$ cat config.mk
export PLATFORM = asap7
export DESIGN_NAME = cdb_arbiter_flat
export DESIGN_NICKNAME = d
export VERILOG_FILES = /design/src/rtl/cdb_arbiter_pkg.sv /design/src/rtl/cdb_arbiter_if.sv /design/src/rtl/cdb_fifo.sv /design/src/rtl/cdb_arbiter.sv /design/src/flat_wrapper.sv
export SDC_FILE = /design/constraint.sdc
export NUM_CORES = 1
export LEC_CHECK = 0
export BUFFER_PORTS_ARGS = -buffer_cell BUFx2_ASAP7_75t_R
export CORE_MARGIN = 2
export CORE_UTILIZATION = 60
export CORNER = TC
export CTS_CLUSTER_DIAMETER = 20
export DETAILED_ROUTE_END_ITERATION = 12
export PLACE_DENSITY = 0.84
export SYNTH_ARGS = -nofsm -noshare
export SYNTH_HDL_FRONTEND = slang
export SYNTH_SLANG_ARGS = --single-unit
$ cat constraint.sdc
# times in ps, capacitances in fF
create_clock -name clk -period 330 [get_ports clk]
set_clock_uncertainty 10 [all_clocks]
set_input_delay 0 -clock clk [delete_from_list [all_inputs] [get_ports clk]]
set_output_delay 0 -clock clk [all_outputs]
set_load 2 [all_outputs]
$ cat src/rtl/cdb_arbiter_pkg.sv
// Shared defaults and source-select encoding for the CDB arbiter slice.
// Also holds the round-robin grant helper used by the arbiter.
package cdb_arbiter_pkg;

  localparam int XLEN_DEF       = 32;
  localparam int RB_W_DEF       = 4;
  localparam int FIFO_DEPTH_DEF = 4;

  typedef enum logic {
    SRC_ALU = 1'b0,
    SRC_LSB = 1'b1
  } src_e;

  // On a tie the source that did not win last time gets the bus.
  function automatic src_e pick_src(input logic alu_ne, input logic lsb_ne, input src_e last);
    src_e g;
    if (alu_ne && lsb_ne) begin
      g = (last == SRC_ALU) ? SRC_LSB : SRC_ALU;
    end else if (lsb_ne) begin
      g = SRC_LSB;
    end else begin
      g = SRC_ALU;
    end
    return g;
  endfunction

endpackage

$ cat src/rtl/cdb_arbiter_if.sv
// Result-source and broadcast-bus bundle between producers and the CDB arbiter.
interface cdb_arbiter_if
  import cdb_arbiter_pkg::*;
#(
  parameter int RB_W = RB_W_DEF,
  parameter int XLEN = XLEN_DEF
);

  logic            alu_valid;
  logic [RB_W-1:0] alu_idx;
  logic [XLEN-1:0] alu_val;
  logic            alu_ready;

  logic            lsb_valid;
  logic [RB_W-1:0] lsb_idx;
  logic [XLEN-1:0] lsb_val;
  logic            lsb_ready;

  logic            cdb_valid;
  logic [RB_W-1:0] cdb_idx;
  logic [XLEN-1:0] cdb_val;

  modport master (
    output alu_valid, alu_idx, alu_val, lsb_valid, lsb_idx, lsb_val,
    input  alu_ready, lsb_ready, cdb_valid, cdb_idx, cdb_val
  );

  modport slave (
    input  alu_valid, alu_idx, alu_val, lsb_valid, lsb_idx, lsb_val,
    output alu_ready, lsb_ready, cdb_valid, cdb_idx, cdb_val
  );

endinterface

$ cat src/rtl/cdb_fifo.sv
// Per-source circular result queue: push/pop/flush with registered occupancy count.
// en=0 freezes every register; flush beats push/pop.
module cdb_fifo
  import cdb_arbiter_pkg::*;
#(
  parameter int DEPTH = FIFO_DEPTH_DEF,
  parameter int RB_W  = RB_W_DEF,
  parameter int XLEN  = XLEN_DEF,
  localparam int PTR_W = $clog2(DEPTH),
  localparam int CNT_W = $clog2(DEPTH) + 1
) (
  input  logic             clk,
  input  logic             rst,
  input  logic             en,
  input  logic             flush,
  input  logic             push,
  input  logic [RB_W-1:0]  push_idx,
  input  logic [XLEN-1:0]  push_val,
  input  logic             pop,
  output logic [RB_W-1:0]  head_idx,
  output logic [XLEN-1:0]  head_val,
  output logic [CNT_W-1:0] count
);

  localparam int ENT_W = RB_W + XLEN;

  logic [ENT_W-1:0] mem_q [DEPTH];
  logic [ENT_W-1:0] mem_d [DEPTH];
  logic [PTR_W-1:0] wr_ptr_q, wr_ptr_d;
  logic [PTR_W-1:0] rd_ptr_q, rd_ptr_d;
  logic [CNT_W-1:0] cnt_q, cnt_d;

  // Next-state for storage, pointers and count; pointers wrap naturally at DEPTH.
  always_comb begin
    mem_d    = mem_q;
    wr_ptr_d = wr_ptr_q;
    rd_ptr_d = rd_ptr_q;
    cnt_d    = cnt_q;
    if (en && flush) begin
      wr_ptr_d = {PTR_W{1'b0}};
      rd_ptr_d = {PTR_W{1'b0}};
      cnt_d    = {CNT_W{1'b0}};
    end else if (en) begin
      if (push) begin
        mem_d[wr_ptr_q] = {push_idx, push_val};
        wr_ptr_d        = wr_ptr_q + PTR_W'(1);
      end else begin
        wr_ptr_d = wr_ptr_q;
      end
      if (pop) begin
        rd_ptr_d = rd_ptr_q + PTR_W'(1);
      end else begin
        rd_ptr_d = rd_ptr_q;
      end
      case ({push, pop})
        2'b10:   cnt_d = cnt_q + CNT_W'(1);
        2'b01:   cnt_d = cnt_q - CNT_W'(1);
        default: cnt_d = cnt_q;
      endcase
    end else begin
      cnt_d = cnt_q;
    end
  end

  // Queue state registers.
  always_ff @(posedge clk or negedge rst) begin
    if (!rst) begin
      for (int i = 0; i < DEPTH; i++) begin
        mem_q[i] <= {ENT_W{1'b0}};
      end
      wr_ptr_q <= {PTR_W{1'b0}};
      rd_ptr_q <= {PTR_W{1'b0}};
      cnt_q    <= {CNT_W{1'b0}};
    end else begin
      mem_q    <= mem_d;
      wr_ptr_q <= wr_ptr_d;
      rd_ptr_q <= rd_ptr_d;
      cnt_q    <= cnt_d;
    end
  end

  assign {head_idx, head_val} = mem_q[rd_ptr_q];
  assign count                = cnt_q;

endmodule

$ cat src/rtl/cdb_arbiter.sv
// Common data bus arbiter: queues ALU and LSB results and broadcasts one per cycle,
// round-robin on contention, with misprediction flush and a global freeze.
module cdb_arbiter
  import cdb_arbiter_pkg::*;
#(
  parameter int FIFO_DEPTH = FIFO_DEPTH_DEF,
  parameter int RB_W       = RB_W_DEF,
  parameter int XLEN       = XLEN_DEF
) (
  input  logic        clk,
  input  logic        rst,
  input  logic        rdy,
  input  logic        jp_wrong,
  cdb_arbiter_if.slave bus
);

  localparam int CNT_W = $clog2(FIFO_DEPTH) + 1;
  localparam logic [CNT_W-1:0] FULL_CNT = CNT_W'(FIFO_DEPTH);

  logic [CNT_W-1:0] alu_cnt_s, lsb_cnt_s;
  logic [RB_W-1:0]  alu_head_idx_s, lsb_head_idx_s;
  logic [XLEN-1:0]  alu_head_val_s, lsb_head_val_s;
  logic             alu_ready_s, lsb_ready_s;
  logic             alu_push_s, lsb_push_s, alu_pop_s, lsb_pop_s;
  logic             alu_ne_s, lsb_ne_s, flush_s;
  src_e             grant_s;

  logic             cdb_valid_q, cdb_valid_d;
  logic [RB_W-1:0]  cdb_idx_q, cdb_idx_d;
  logic [XLEN-1:0]  cdb_val_q, cdb_val_d;
  src_e             last_grant_q, last_grant_d;

  // Acceptance and arbitration look only at registered counts, so a freed slot
  // is not reusable in the cycle it frees and a new entry waits one edge.
  always_comb begin
    alu_ready_s = (alu_cnt_s < FULL_CNT) && rdy && !jp_wrong;
    lsb_ready_s = (lsb_cnt_s < FULL_CNT) && rdy && !jp_wrong;
    alu_push_s  = bus.alu_valid && alu_ready_s;
    lsb_push_s  = bus.lsb_valid && lsb_ready_s;
    alu_ne_s    = (alu_cnt_s != {CNT_W{1'b0}});
    lsb_ne_s    = (lsb_cnt_s != {CNT_W{1'b0}});
    flush_s     = rdy && jp_wrong;
    grant_s     = pick_src(alu_ne_s, lsb_ne_s, last_grant_q);
    alu_pop_s   = rdy && !jp_wrong && alu_ne_s && (grant_s == SRC_ALU);
    lsb_pop_s   = rdy && !jp_wrong && lsb_ne_s && (grant_s == SRC_LSB);
  end

  // Broadcast register and grant history next-state.
  always_comb begin
    cdb_valid_d  = cdb_valid_q;
    cdb_idx_d    = cdb_idx_q;
    cdb_val_d    = cdb_val_q;
    last_grant_d = last_grant_q;
    if (!rdy) begin
      cdb_valid_d = cdb_valid_q;
    end else if (jp_wrong) begin
      cdb_valid_d = 1'b0;
    end else if (alu_pop_s) begin
      cdb_valid_d  = 1'b1;
      cdb_idx_d    = alu_head_idx_s;
      cdb_val_d    = alu_head_val_s;
      last_grant_d = SRC_ALU;
    end else if (lsb_pop_s) begin
      cdb_valid_d  = 1'b1;
      cdb_idx_d    = lsb_head_idx_s;
      cdb_val_d    = lsb_head_val_s;
      last_grant_d = SRC_LSB;
    end else begin
      cdb_valid_d = 1'b0;
    end
  end

  // Broadcast and grant registers; last_grant resets to LSB so ALU wins the first tie.
  always_ff @(posedge clk or negedge rst) begin
    if (!rst) begin
      cdb_valid_q  <= 1'b0;
      cdb_idx_q    <= {RB_W{1'b0}};
      cdb_val_q    <= {XLEN{1'b0}};
      last_grant_q <= SRC_LSB;
    end else begin
      cdb_valid_q  <= cdb_valid_d;
      cdb_idx_q    <= cdb_idx_d;
      cdb_val_q    <= cdb_val_d;
      last_grant_q <= last_grant_d;
    end
  end

  cdb_fifo #(.DEPTH(FIFO_DEPTH), .RB_W(RB_W), .XLEN(XLEN)) u_alu_fifo (
    .clk      (clk),
    .rst      (rst),
    .en       (rdy),
    .flush    (flush_s),
    .push     (alu_push_s),
    .push_idx (bus.alu_idx),
    .push_val (bus.alu_val),
    .pop      (alu_pop_s),
    .head_idx (alu_head_idx_s),
    .head_val (alu_head_val_s),
    .count    (alu_cnt_s)
  );

  cdb_fifo #(.DEPTH(FIFO_DEPTH), .RB_W(RB_W), .XLEN(XLEN)) u_lsb_fifo (
    .clk      (clk),
    .rst      (rst),
    .en       (rdy),
    .flush    (flush_s),
    .push     (lsb_push_s),
    .push_idx (bus.lsb_idx),
    .push_val (bus.lsb_val),
    .pop      (lsb_pop_s),
    .head_idx (lsb_head_idx_s),
    .head_val (lsb_head_val_s),
    .count    (lsb_cnt_s)
  );

  assign bus.alu_ready = alu_ready_s;
  assign bus.lsb_ready = lsb_ready_s;
  assign bus.cdb_valid = cdb_valid_q;
  assign bus.cdb_idx   = cdb_idx_q;
  assign bus.cdb_val   = cdb_val_q;

endmodule
$ cat src/flat_wrapper.sv
// flat-port wrapper written by rule: the top's interface ports become plain ports
module cdb_arbiter_flat import cdb_arbiter_pkg::*;
#(
  parameter int FIFO_DEPTH = FIFO_DEPTH_DEF,
  parameter int RB_W       = RB_W_DEF,
  parameter int XLEN       = XLEN_DEF
)
  (clk, rst, rdy, jp_wrong, bus_alu_valid, bus_alu_idx, bus_alu_val, bus_lsb_valid, bus_lsb_idx, bus_lsb_val, bus_alu_ready, bus_lsb_ready, bus_cdb_valid, bus_cdb_idx, bus_cdb_val);
  cdb_arbiter_if #(.RB_W(RB_W), .XLEN(XLEN)) bus_i ();
  input  logic clk;
  input  logic rst;
  input  logic rdy;
  input  logic jp_wrong;
  input wire logic [$bits(bus_i.alu_valid)-1:0] bus_alu_valid;
  input wire logic [$bits(bus_i.alu_idx)-1:0] bus_alu_idx;
  input wire logic [$bits(bus_i.alu_val)-1:0] bus_alu_val;
  input wire logic [$bits(bus_i.lsb_valid)-1:0] bus_lsb_valid;
  input wire logic [$bits(bus_i.lsb_idx)-1:0] bus_lsb_idx;
  input wire logic [$bits(bus_i.lsb_val)-1:0] bus_lsb_val;
  output wire logic [$bits(bus_i.alu_ready)-1:0] bus_alu_ready;
  output wire logic [$bits(bus_i.lsb_ready)-1:0] bus_lsb_ready;
  output wire logic [$bits(bus_i.cdb_valid)-1:0] bus_cdb_valid;
  output wire logic [$bits(bus_i.cdb_idx)-1:0] bus_cdb_idx;
  output wire logic [$bits(bus_i.cdb_val)-1:0] bus_cdb_val;
  assign bus_i.alu_valid = bus_alu_valid;
  assign bus_i.alu_idx = bus_alu_idx;
  assign bus_i.alu_val = bus_alu_val;
  assign bus_i.lsb_valid = bus_lsb_valid;
  assign bus_i.lsb_idx = bus_lsb_idx;
  assign bus_i.lsb_val = bus_lsb_val;
  assign bus_alu_ready = bus_i.alu_ready;
  assign bus_lsb_ready = bus_i.lsb_ready;
  assign bus_cdb_valid = bus_i.cdb_valid;
  assign bus_cdb_idx = bus_i.cdb_idx;
  assign bus_cdb_val = bus_i.cdb_val;
  cdb_arbiter #(.FIFO_DEPTH(FIFO_DEPTH), .RB_W(RB_W), .XLEN(XLEN)) u_core (.clk(clk), .rst(rst), .rdy(rdy), .jp_wrong(jp_wrong), .bus(bus_i));
endmodule
==> flow_summary.yaml, run 1 <==
route:
  wl_m3_microns: 3089
  drt-initial-drc-count: 449
  drc: 0
  vias: 19276
  routed.top_layer: "M5"
  drt_wl_total_microns: 5787
  antenna_left: 0
  wl_per_cell_microns: 2.083
  wl_m2_microns: 1802
  routed_via_density: 6.939
  first_pass_iters: 4
  m4_length_microns: 744
finish:
  drive_above_1_share_pct: 36.04
  multiInputGateArea_sq_um: 102.6
  ff_latch_area_sq_um: 128.9
  area_growth_pct: 26.14
  nets: 2679
  fillers: 1918
  final_common_cell: "BUFx2"
  num_antenna_cells: 0
  layout_common_cells: "BUFx2, DFFASRHQNx1, TIEHIx1"
  post-route-util_pct: 76.89
floorplanning:
  io_pins: 117
  die_area_sq_um: 601.2
  row_count: 75
  core_sq_um: 414.4
  start_util_pct: 60.96
  die-width_microns: 24.52
  die_y_microns: 24.52
place:
  gp_congestion: 0.5736
  io_buffer_count: 116
  hpwlAfterDp_microns: 3507
  pre_cts_ws_ps: 21.70
timing:
  period_needed_ps: 327.4
  finalHoldWorstSlack_ps: 7.497
  setup_viol: 0
  tightest_slew_ps: 251.7
  setup_tns_ps: 0
  finalCritPeriodShare_pct: 99.22
  max_freq_ghz: 3.054
  rsz0062_at_grt: "no"
  final_max_slew_viol_count: 0
  hold_violations: 0
  fin_ws_ps: 2.590
  slew_headroom_pct: 21.35
setup_path:
  critical_path_class: "reg -> reg"
  critPathTopFamily: "compound AO/OA/AOI/OAI gates"
  cp_common_cell: "OA211x2"
  worstPathArrival_ps: 410
  cp-end-kind: "flop"
  path_max_fanout: 52
  required_ps: 413
  reg2reg_depth: 7
  crit_path_max_incr_delay_ps: 73
  critPathBufInv: 2
  path_depth: 7
  cp-start-kind: "flop"
  path_cells: "BUFx3, BUFx16f, NAND2x1, OA211x2, OR4x1, OA211x2, AO21x2"
  crit_path_top_delay_cell: "DFFASRHQNx1"
synth:
  ys_ff_latch: 340
  netlist_area_sq_um: 252.6
  synthCells: 1718
  ys_warn_count: 1
  seq_area_frac_synth_pct: 51.02
  synth_top_area_share_pct: 51.02
  synth_area_per_cell_sq_um: 0.1470
  synth_area_leaders: "DFFASRHQNx1, AO21x1, NOR2x1"
  yosysTopAreaCell: "DFFASRHQNx1"
  ys_types: 35
grt:
  grt_pass1_wl_microns: 9218
  grt_pass1_vias: 18170
  grtUsageTotal_pct: 11.36
  grt_max_degree: 105
  grt_overflow: 0
cts:
  cts_sinks: 340
  clk_latency_ps: 102
  cts_root_buffer: "BUFx4"
  cts_buffers: 42
  cts_tree: "built"
  htreeDepth: 2
  cts.clk_slew.worst_paths_ps: 15
  cts_buffer_depth: 3
pwr:
  p_leak_nw: 227.6
  peakVddDrop_mv: 9.508
  totalPowerFinal_mw: 5.834
  power.density_nw_per_um2: 18310
worst_hold_path:
  hp-class: "in -> reg"
  whs_path_depth: 8
run_status:
  outcome: "completed"
job:
  drv_cap: 0
stage by stage:
stage          cell area, sq um  std cells
2_1_floorplan             267.5       2057
5_1_grt                   318.7       2778
3_5_place_dp              273.2       2241
4_1_cts                   317.9       2774
6_report                  318.7       2778
3_3_place_gp              273.2       2241
final timing paths:
path	end	startpoint	slack [ps]
max in group asynchronous	u_core.u_lsb_fifo.mem_q[105]	rst	141
min in group asynchronous	u_core.u_alu_fifo.mem_q[58]	rst	18
hold / removal	u_core.u_lsb_fifo.count[1]	bus_lsb_valid	7
setup reg to reg	u_core.bus.cdb_idx[3]	u_core.u_alu_fifo.rd_ptr_q[0]	3
hold reg to reg	u_core.bus.cdb_val[14]	u_core.bus.cdb_val[14]	63
setup / recovery	u_core.bus.cdb_idx[3]	u_core.u_alu_fifo.rd_ptr_q[0]	3
timing repair:
action,in CTS,in global routing
setup buffers,0,2
endpoints found under the hold margin,633,17
endpoints found under the setup margin,0,38
hold buffers,461,1
logic make-up (layout without fill, tap and decap cells):
| kind of cell | after synthesis | in the layout | share of synthesized area (%) |
|---|---|---|---|
| AOI/OAI and AO/OA | 560 | 560 | 21.91 |
| DFF | 340 | 340 | 51.02 |
| other | 1 | 340 | 0.01731 |
| xor gates and xnor gates | 5 | 5 | 0.3174 |
| and+or+nand+nor | 515 | 515 | 18.29 |
| adders and majority gates | 1 | 1 | 0.08080 |
| buffers and inverters | 296 | 867 | 8.368 |
final cells by class:
type / count / area share (%)
multi-input combinational: 1081 / 32.18
inverter: 165 / 2.292
sequential: 340 / 40.44
clock inverter: 1 / 0.03203
tap: 150 / 1.373
timing repair buffer: 630 / 15.59
tie: 340 / 4.667
clock buffer: 71 / 3.418
Yosys cell counts (all sizes together):
library cell	count
OR2	37
AOI21	1
OAI22	1
OR4	42
NOR2	289
FA	1
NAND3	2
NOR3	1
AND2	8
OAI21	42
AO21	365
INV	165
AO31	1
AND4	6
NAND2	113
DFFASRHQN	340
OA211	145
AND3	14
AOI211	1
BUF	131
XNOR2	5
OR3	3
OA21	4
TIEHI	1
registers in the layout, summed over array words and instances, names as in the netlist:
register / cells
u_core.u_lsb_fifo.count: 3
u_core.u_lsb_fifo.wr_ptr_q: 2
u_core.bus.cdb_idx: 4
u_core.u_lsb_fifo.mem_q: 144
u_core.u_alu_fifo.wr_ptr_q: 2
u_core.bus.cdb_valid: 1
u_core.bus.cdb_val: 32
u_core.u_alu_fifo.count: 3
u_core.last_grant_q: 1
u_core.u_alu_fifo.rd_ptr_q: 2
u_core.u_lsb_fifo.rd_ptr_q: 2
u_core.u_alu_fifo.mem_q: 144
metal layers:
metal | vias to the layer above | global-route usage [%]
M1 | 7128 | -
M2 | 10570 | 24.93
M3 | 1442 | 25.14
M4 | 136 | 2.665
M5 | 0 | 2.437
M6 | 0 | 0
M7 | - | 0
worst reg2reg max path, delay by kind of cell, from the launching register on:
| kind | cells | stage delay (ps) |
|---|---|---|
| AOI/OAI and AO/OA | 3 | 102 |
| DFF | 1 | 73 |
| and+or+nand+nor | 2 | 71 |
| buffers and inverters | 2 | 62 |
power by group:
group	internal (mW)	switching [mW]
sequential	1.99	0.418
clock	0.617	0.433
combinational	1.28	1.10
total	3.89	1.95
Note: power is estimated with default switching activity, not from simulation.
==> run 2: changes to the inputs <==
- MAX_ROUTING_LAYER: default -> M5
==> run 2 against run 1 <==
  * The run now ends with setup timing unresolved
  * Register-to-register slack got worse by 6 ps
  * Flip-flop and latch count did not move
  * Routed wire length rose by 2.8%
  * Clock power fell by 5%
  * Power fell by 0.56%
  * Die area did not move
  * Clock-buffer cell count fell by 3
  * First-iteration DRC count rose by 33%
  * Largest power group unchanged
==> flow_summary.yaml, run 2 (synthesized netlist as in run 1, its figures left out) <==
cts:
  cts_tree: "built"
  cts_sinks: 340
  cts_buffer_depth: 3
  cts_root_buffer: "BUFx4"
  cts_buffers: 42
  htreeDepth: 2
  clk_latency_ps: 105
  cts.clk_slew.worst_paths_ps: 15
place:
  io_buffer_count: 116
  gp_congestion: 0.6295
  dp.cells: 2245
  hpwlAfterDp_microns: 3529
setup_path:
  r2r_start: "u_core.u_alu_fifo.rd_ptr_q[0]"
  required_ps: 414
  rrSetupSlack_ps: -4
  cp-end-kind: "flop"
  reg2reg_to: "u_core.bus.cdb_val[10]"
  critical_path_class: "reg -> reg"
  path_max_fanout: 52
  worstPathArrival_ps: 418
  cp-start-kind: "flop"
  reg2reg_depth: 6
finish:
  final_common_cell: "BUFx2"
  layout_common_cells: "BUFx2, DFFASRHQNx1, TIEHIx1"
  num_antenna_cells: 0
  fin_cells: 2777
  post-route-util_pct: 76.64
  area_growth_pct: 25.73
  nets: 2679
  drive_above_1_share_pct: 36.01
route:
  wl_per_cell_microns: 2.142
  drc: 0
  antenna_left: 0
  vias: 19483
  drt_wl_total_microns: 5948
  first_pass_iters: 4
  routed_via_density: 7.016
  drt-initial-drc-count: 596
pwr:
  switching_share_pct: 33.90
  p_comb_share_pct: 41.1
  peakVddDrop_mv: 9.298
  p_leak_nw: 225.2
  power.density_nw_per_um2: 18270
  p_clk_share_pct: 17.3
  pwr-share-seq_pct: 41.6
  p_int_mw: 3.835
  switching_power_mw: 1.967
run_status:
  outcome: "finished, violations left"
  violations: "setup timing"
timing:
  slew_headroom_pct: 17.19
  finalHoldWorstSlack_ps: 7.277
  max_freq_ghz: 2.996
  finalCritPeriodShare_pct: 101.2
  setup_tns_ps: -3.798
  period_needed_ps: 333.8
  hold_violations: 0
  tightest_slew_ps: 265.0
  rsz0062_at_grt: "no"
  fin_ws_ps: -3.798
  setup_viol: 1
  final_max_slew_viol_count: 0
floorplanning:
  die_area_sq_um: 601.2
  core_sq_um: 414.4
  io_pins: 117
  row_count: 75
  start_util_pct: 60.96
  die-width_microns: 24.52
  die_y_microns: 24.52
grt:
  grt_max_degree: 109
  grt_pass1_vias: 18417
  grtUsageTotal_pct: 15.17
  grt_pass1_wl_microns: 9367
  grt_overflow: 0
worst_hold_path:
  hold_end: "u_core.u_lsb_fifo.count[0]"
  hp-class: "in -> reg"
  worstHoldStart: "bus_lsb_valid"
  whs_path_depth: 8
job:
  drv_cap: 0
## run 2: cell types whose count changed in the layout (fill, tap and decap cells not counted)
cell | before | now
BUFx10 | 9 | 5
BUFx16f | 2 | 1
BUFx2 | 588 | 590
BUFx3 | 27 | 26
BUFx6f | 14 | 23
BUFx8 | 54 | 46
INVx3 | 1 | 4
INVx5 | 1 | 0
## run 2: worst max-delay path by stage
stage                                             start                           end  slack (ps)
after floorplan              u_core.u_lsb_fifo.count[1]    u_core.u_lsb_fifo.count[2]          12
after global placement       u_core.u_alu_fifo.count[0]        u_core.bus.cdb_val[15]          24
after detailed placement  u_core.u_alu_fifo.rd_ptr_q[0]        u_core.bus.cdb_val[10]          21
after CTS                    u_core.u_alu_fifo.count[2]  u_core.u_alu_fifo.mem_q[109]          11
after global routing      u_core.u_alu_fifo.rd_ptr_q[0]        u_core.bus.cdb_val[10]           3
final                     u_core.u_alu_fifo.rd_ptr_q[0]        u_core.bus.cdb_val[10]          -4
## run 2: cell type report
class / instances / area [sq um]
repair buffers: 630 / 49.32
clock buffers: 68 / 10.09
well taps: 150 / 4.374
fillers: 1893 / 96.81
inverters: 165 / 7.305
multi-input cells: 1081 / 102.6
flip-flops and latches: 340 / 128.9
clock inverters: 3 / 0.2187
tie cells: 340 / 14.87
## run 2: critical path: stages, from the launching register on
cell	delay, ps
DFFASRHQNx1	77
BUFx24	42
NAND2x1	17
OA211x2	37
OR4x1	42
OA211x2	39
AO21x2	26
## run 2: timing repair
action	4_1_cts	5_1_grt
hold endpoints to repair	624	0
hold buffers	459	0
setup endpoints to repair	0	5
setup buffers	0	1
## run 2: layer usage
layer,up-vias,share of wire (%),wire (microns),GRT usage [%]
M5,0,3.8,225,2.930
M4,186,14,852,3.290
M2,10532,30,1766,25.37
M3,1637,52,3104,25.14
M1,7128,-,-,-
M7,-,0,0,-
M6,0,0,0,-
## run 2: power by group through the flow
stage	clock, mW	sequential, mW	combinational, mW
2_1_floorplan	0	2.38	1.93
3_3_place_gp	0	2.41	2.20
3_5_place_dp	0	2.43	2.23
4_1_cts	1.00	2.40	2.34
5_1_grt	1.05	2.44	2.49
6_report	1.00	2.41	2.39
## run 2: per-stage QoR
step                      cell area, sq um  worst slack [ps]  power (mW)
final                                317.6            -3.798       5.802
after global routing                 317.6             3.113       5.977
after global placement               273.3             23.53       4.615
after floorplan                      267.5             12.05       4.315
after CTS                            317.2             11.22       5.743
after detailed placement             273.3             21.32       4.658
==> run 3: changes to the inputs <==
- ABC_AREA: default -> 1
==> run 3 against run 2 <==
  * Clock-buffer cell count rose by 5
  * The run now ends clean
  * Critical endpoint is now u_core.u_alu_fifo.mem_q[13]
  * Sequential power rose by 2%
  * Hold slack improved by 3.3 ps
==> flow_summary.yaml, run 3 <==
setup_path:
  cp-end-kind: "flop"
  reg2reg_to: "u_core.u_alu_fifo.mem_q[13]"
  critPathTopFamily: "simple AND/OR/NAND/NOR gates"
  crit_path_max_incr_delay_ps: 63
  worstPathArrival_ps: 400
  cp-start-kind: "flop"
  critPathBufInv: 3
  path_max_fanout: 41
  path_depth: 8
  crit_path_top_delay_cell: "DFFASRHQNx1"
  cp-startpoint: "u_core.u_alu_fifo.count[2]"
  r2r_start: "u_core.u_alu_fifo.count[2]"
  rrSetupSlack_ps: 0.5
  required_ps: 400
  critical_path_class: "reg -> reg"
  path_cells: "BUFx3, AND3x4, INVx4, OR2x2, NOR2x2, BUFx10, NOR2x1, AO21x1"
  timing.critical_path.to: "u_core.u_alu_fifo.mem_q[13]"
  reg2reg_depth: 8
timing:
  max_freq_ghz: 3.035
  finalHoldWorstSlack_ps: 10.63
  setup_tns_ps: 0
  hold_violations: 0
  finalCritPeriodShare_pct: 99.86
  tightest_slew_ps: 154.2
  fin_ws_ps: 0.4677
  final_max_slew_viol_count: 0
  period_needed_ps: 329.5
  setup_viol: 0
  rsz0062_at_grt: "no"
  slew_headroom_pct: 51.82
route:
  antenna_left: 0
  vias: 18746
  wl_m2_microns: 1764
  drt-initial-drc-count: 520
  drt_wl_total_microns: 5703
  wl_m3_microns: 2999
  m4_length_microns: 751
  drc: 0
  routed_via_density: 6.922
  wl_per_cell_microns: 2.106
  first_pass_iters: 4
grt:
  grt_pass1_vias: 17537
  grt_pass1_wl_microns: 8931
  grt_overflow: 0
  grtUsageTotal_pct: 15.04
  grt_max_degree: 75
finish:
  num_antenna_cells: 0
  final_common_cell: "BUFx2"
  area_growth_pct: 29.55
  nets: 2610
  drive_above_1_share_pct: 29.63
  fillers: 1752
  layout_common_cells: "BUFx2, AO21x1, DFFASRHQNx1, TIEHIx1, NOR2x1"
pwr:
  peakVddDrop_mv: 7.534
  power.density_nw_per_um2: 19930
  totalPowerFinal_mw: 6.241
  p_leak_nw: 216.5
synth:
  yosysMostFrequentCell: "AO21x1"
  synth_area_leaders: "DFFASRHQNx1, AO21x1, NOR2x1"
  synth_comb_area_leader: "compound AO/OA/AOI/OAI gates"
  synthAdderAreaFrac_pct: 0.08444
  synth-simple-area-share_pct: 13.93
  yosysTopAreaCell: "DFFASRHQNx1"
  synth_xor_area_share_pct: 0.1327
  seq_area_frac_synth_pct: 53.32
  ys_types: 30
  ys_ff_latch: 340
  async_reset_ff_share_pct: 100.0
  synthCells: 1615
  ys_warn_count: 1
  netlist_area_sq_um: 241.7
  synth_compound_area_share_pct: 27.06
  synth_top_area_share_pct: 53.32
  synth_area_per_cell_sq_um: 0.1497
  synth_commonest_cells: "AO21x1, DFFASRHQNx1, NOR2x1"
  ys.flop_type: "DFFASRHQNx1"
cts:
  cts_sinks: 340
  clk_latency_ps: 102
  htreeDepth: 2
  cts_tree: "built"
  cts.clk_slew.worst_paths_ps: 16
  cts_root_buffer: "BUFx4"
  cts_buffers: 41
  cts_buffer_depth: 3
floorplanning:
  row_count: 73
  start_util_pct: 61.38
  die-width_microns: 24.07
  io_pins: 117
  die_y_microns: 24.07
  die_area_sq_um: 579.4
  core_sq_um: 393.8
run_status:
  outcome: "completed"
place:
  hpwlAfterDp_microns: 3438
  gp_congestion: 0.6503
  io_buffer_count: 116
  pre_cts_ws_ps: 16.65
worst_hold_path:
  hp-class: "in -> reg"
job:
  drv_cap: 0
run 3: changes by cell type in the layout (fill, tap and decap cells not counted), moves of 34 or more:
cell     previous run  this run
AO21x1            329       614
OA211x2           145         0
INVx1             160        60
NAND2x1           113        47
OR4x1              42         0
AOI22x1             0        35
OR2x2              37         2
AO21x2             36         2
run 3: worst min path at each step:
stage,from,endpoint,slack (ps),cells past startpoint
detailed placement,rst,u_core.u_alu_fifo.mem_q[26],7,1
floorplan,rst,u_core.last_grant_q,-37,0
finish,bus_lsb_val[24],u_core.u_lsb_fifo.mem_q[132],11,8
global route,bus_alu_idx[2],u_core.u_alu_fifo.mem_q[70],4,8
CTS,bus_lsb_val[28],u_core.u_lsb_fifo.mem_q[28],-89,2
global placement,rst,u_core.u_alu_fifo.mem_q[26],8,1
run 3: tightest hold or removal path, cell delays in order:
cell,delay (ps)
BUFx2,15
BUFx2,17
BUFx2,17
BUFx2,17
BUFx2,17
BUFx2,18
AO21x1,20
BUFx2,17
run 3: through the flow:
stage,std cells,utilization (%),area [sq um]
3_3_place_gp,2139,67.36,265.3
3_5_place_dp,2139,67.36,265.3
6_report,2708,79.52,313.1
4_1_cts,2656,78.55,309.3
2_1_floorplan,1954,-,256.6
5_1_grt,2708,79.52,313.1
run 3: cell type report:
type                            count  area [sq um]  area share, %
Sequential cell                   340         128.9          41.16
Clock inverter                      1       0.07290        0.02328
Timing Repair Buffer              657         51.06          16.31
Multi-Input combinational cell   1087         99.63          31.81
Tap cell                          146         4.257          1.360
Clock buffer                       73         11.49          3.669
Inverter                           64         2.887         0.9219
Tie cell                          340         14.87          4.749
run 3: logic make-up (layout without fill, tap and decap cells):
kind of cell               Yosys count  count (layout)
AOI/OAI and AO/OA                  706             706
xor gates and xnor gates             2               2
adders and majority gates            1               1
buffers and inverters              187             795
DFF                                340             340
other                                1             340
and+or+nand+nor                    378             378
run 3: what timing repair did:
item                                    4_1_cts  5_1_grt
endpoints found under the setup margin        0        5
setup buffers                                 0        2
endpoints found under the hold margin       660       55
hold buffers                                443       50
run 3: per-layer routing:
| metal | track usage, % | share of wire [%] | up-vias |
|---|---|---|---|
| M2 | 25.43 | 31 | 10159 |
| M4 | 3.291 | 13 | 151 |
| M6 | - | 0 | 0 |
| M3 | 24.85 | 53 | 1498 |
| M7 | - | 0 | - |
| M5 | 2.599 | 3.3 | 0 |
| M1 | - | - | 6938 |
run 3: report_power, final:
group | switching, mW | leakage, nW | internal, mW
combinational | 1.30 | 138 | 1.38
clock | 0.438 | 15.5 | 0.657
sequential | 0.423 | 62.9 | 2.05
total | 2.16 | 217 | 4.08
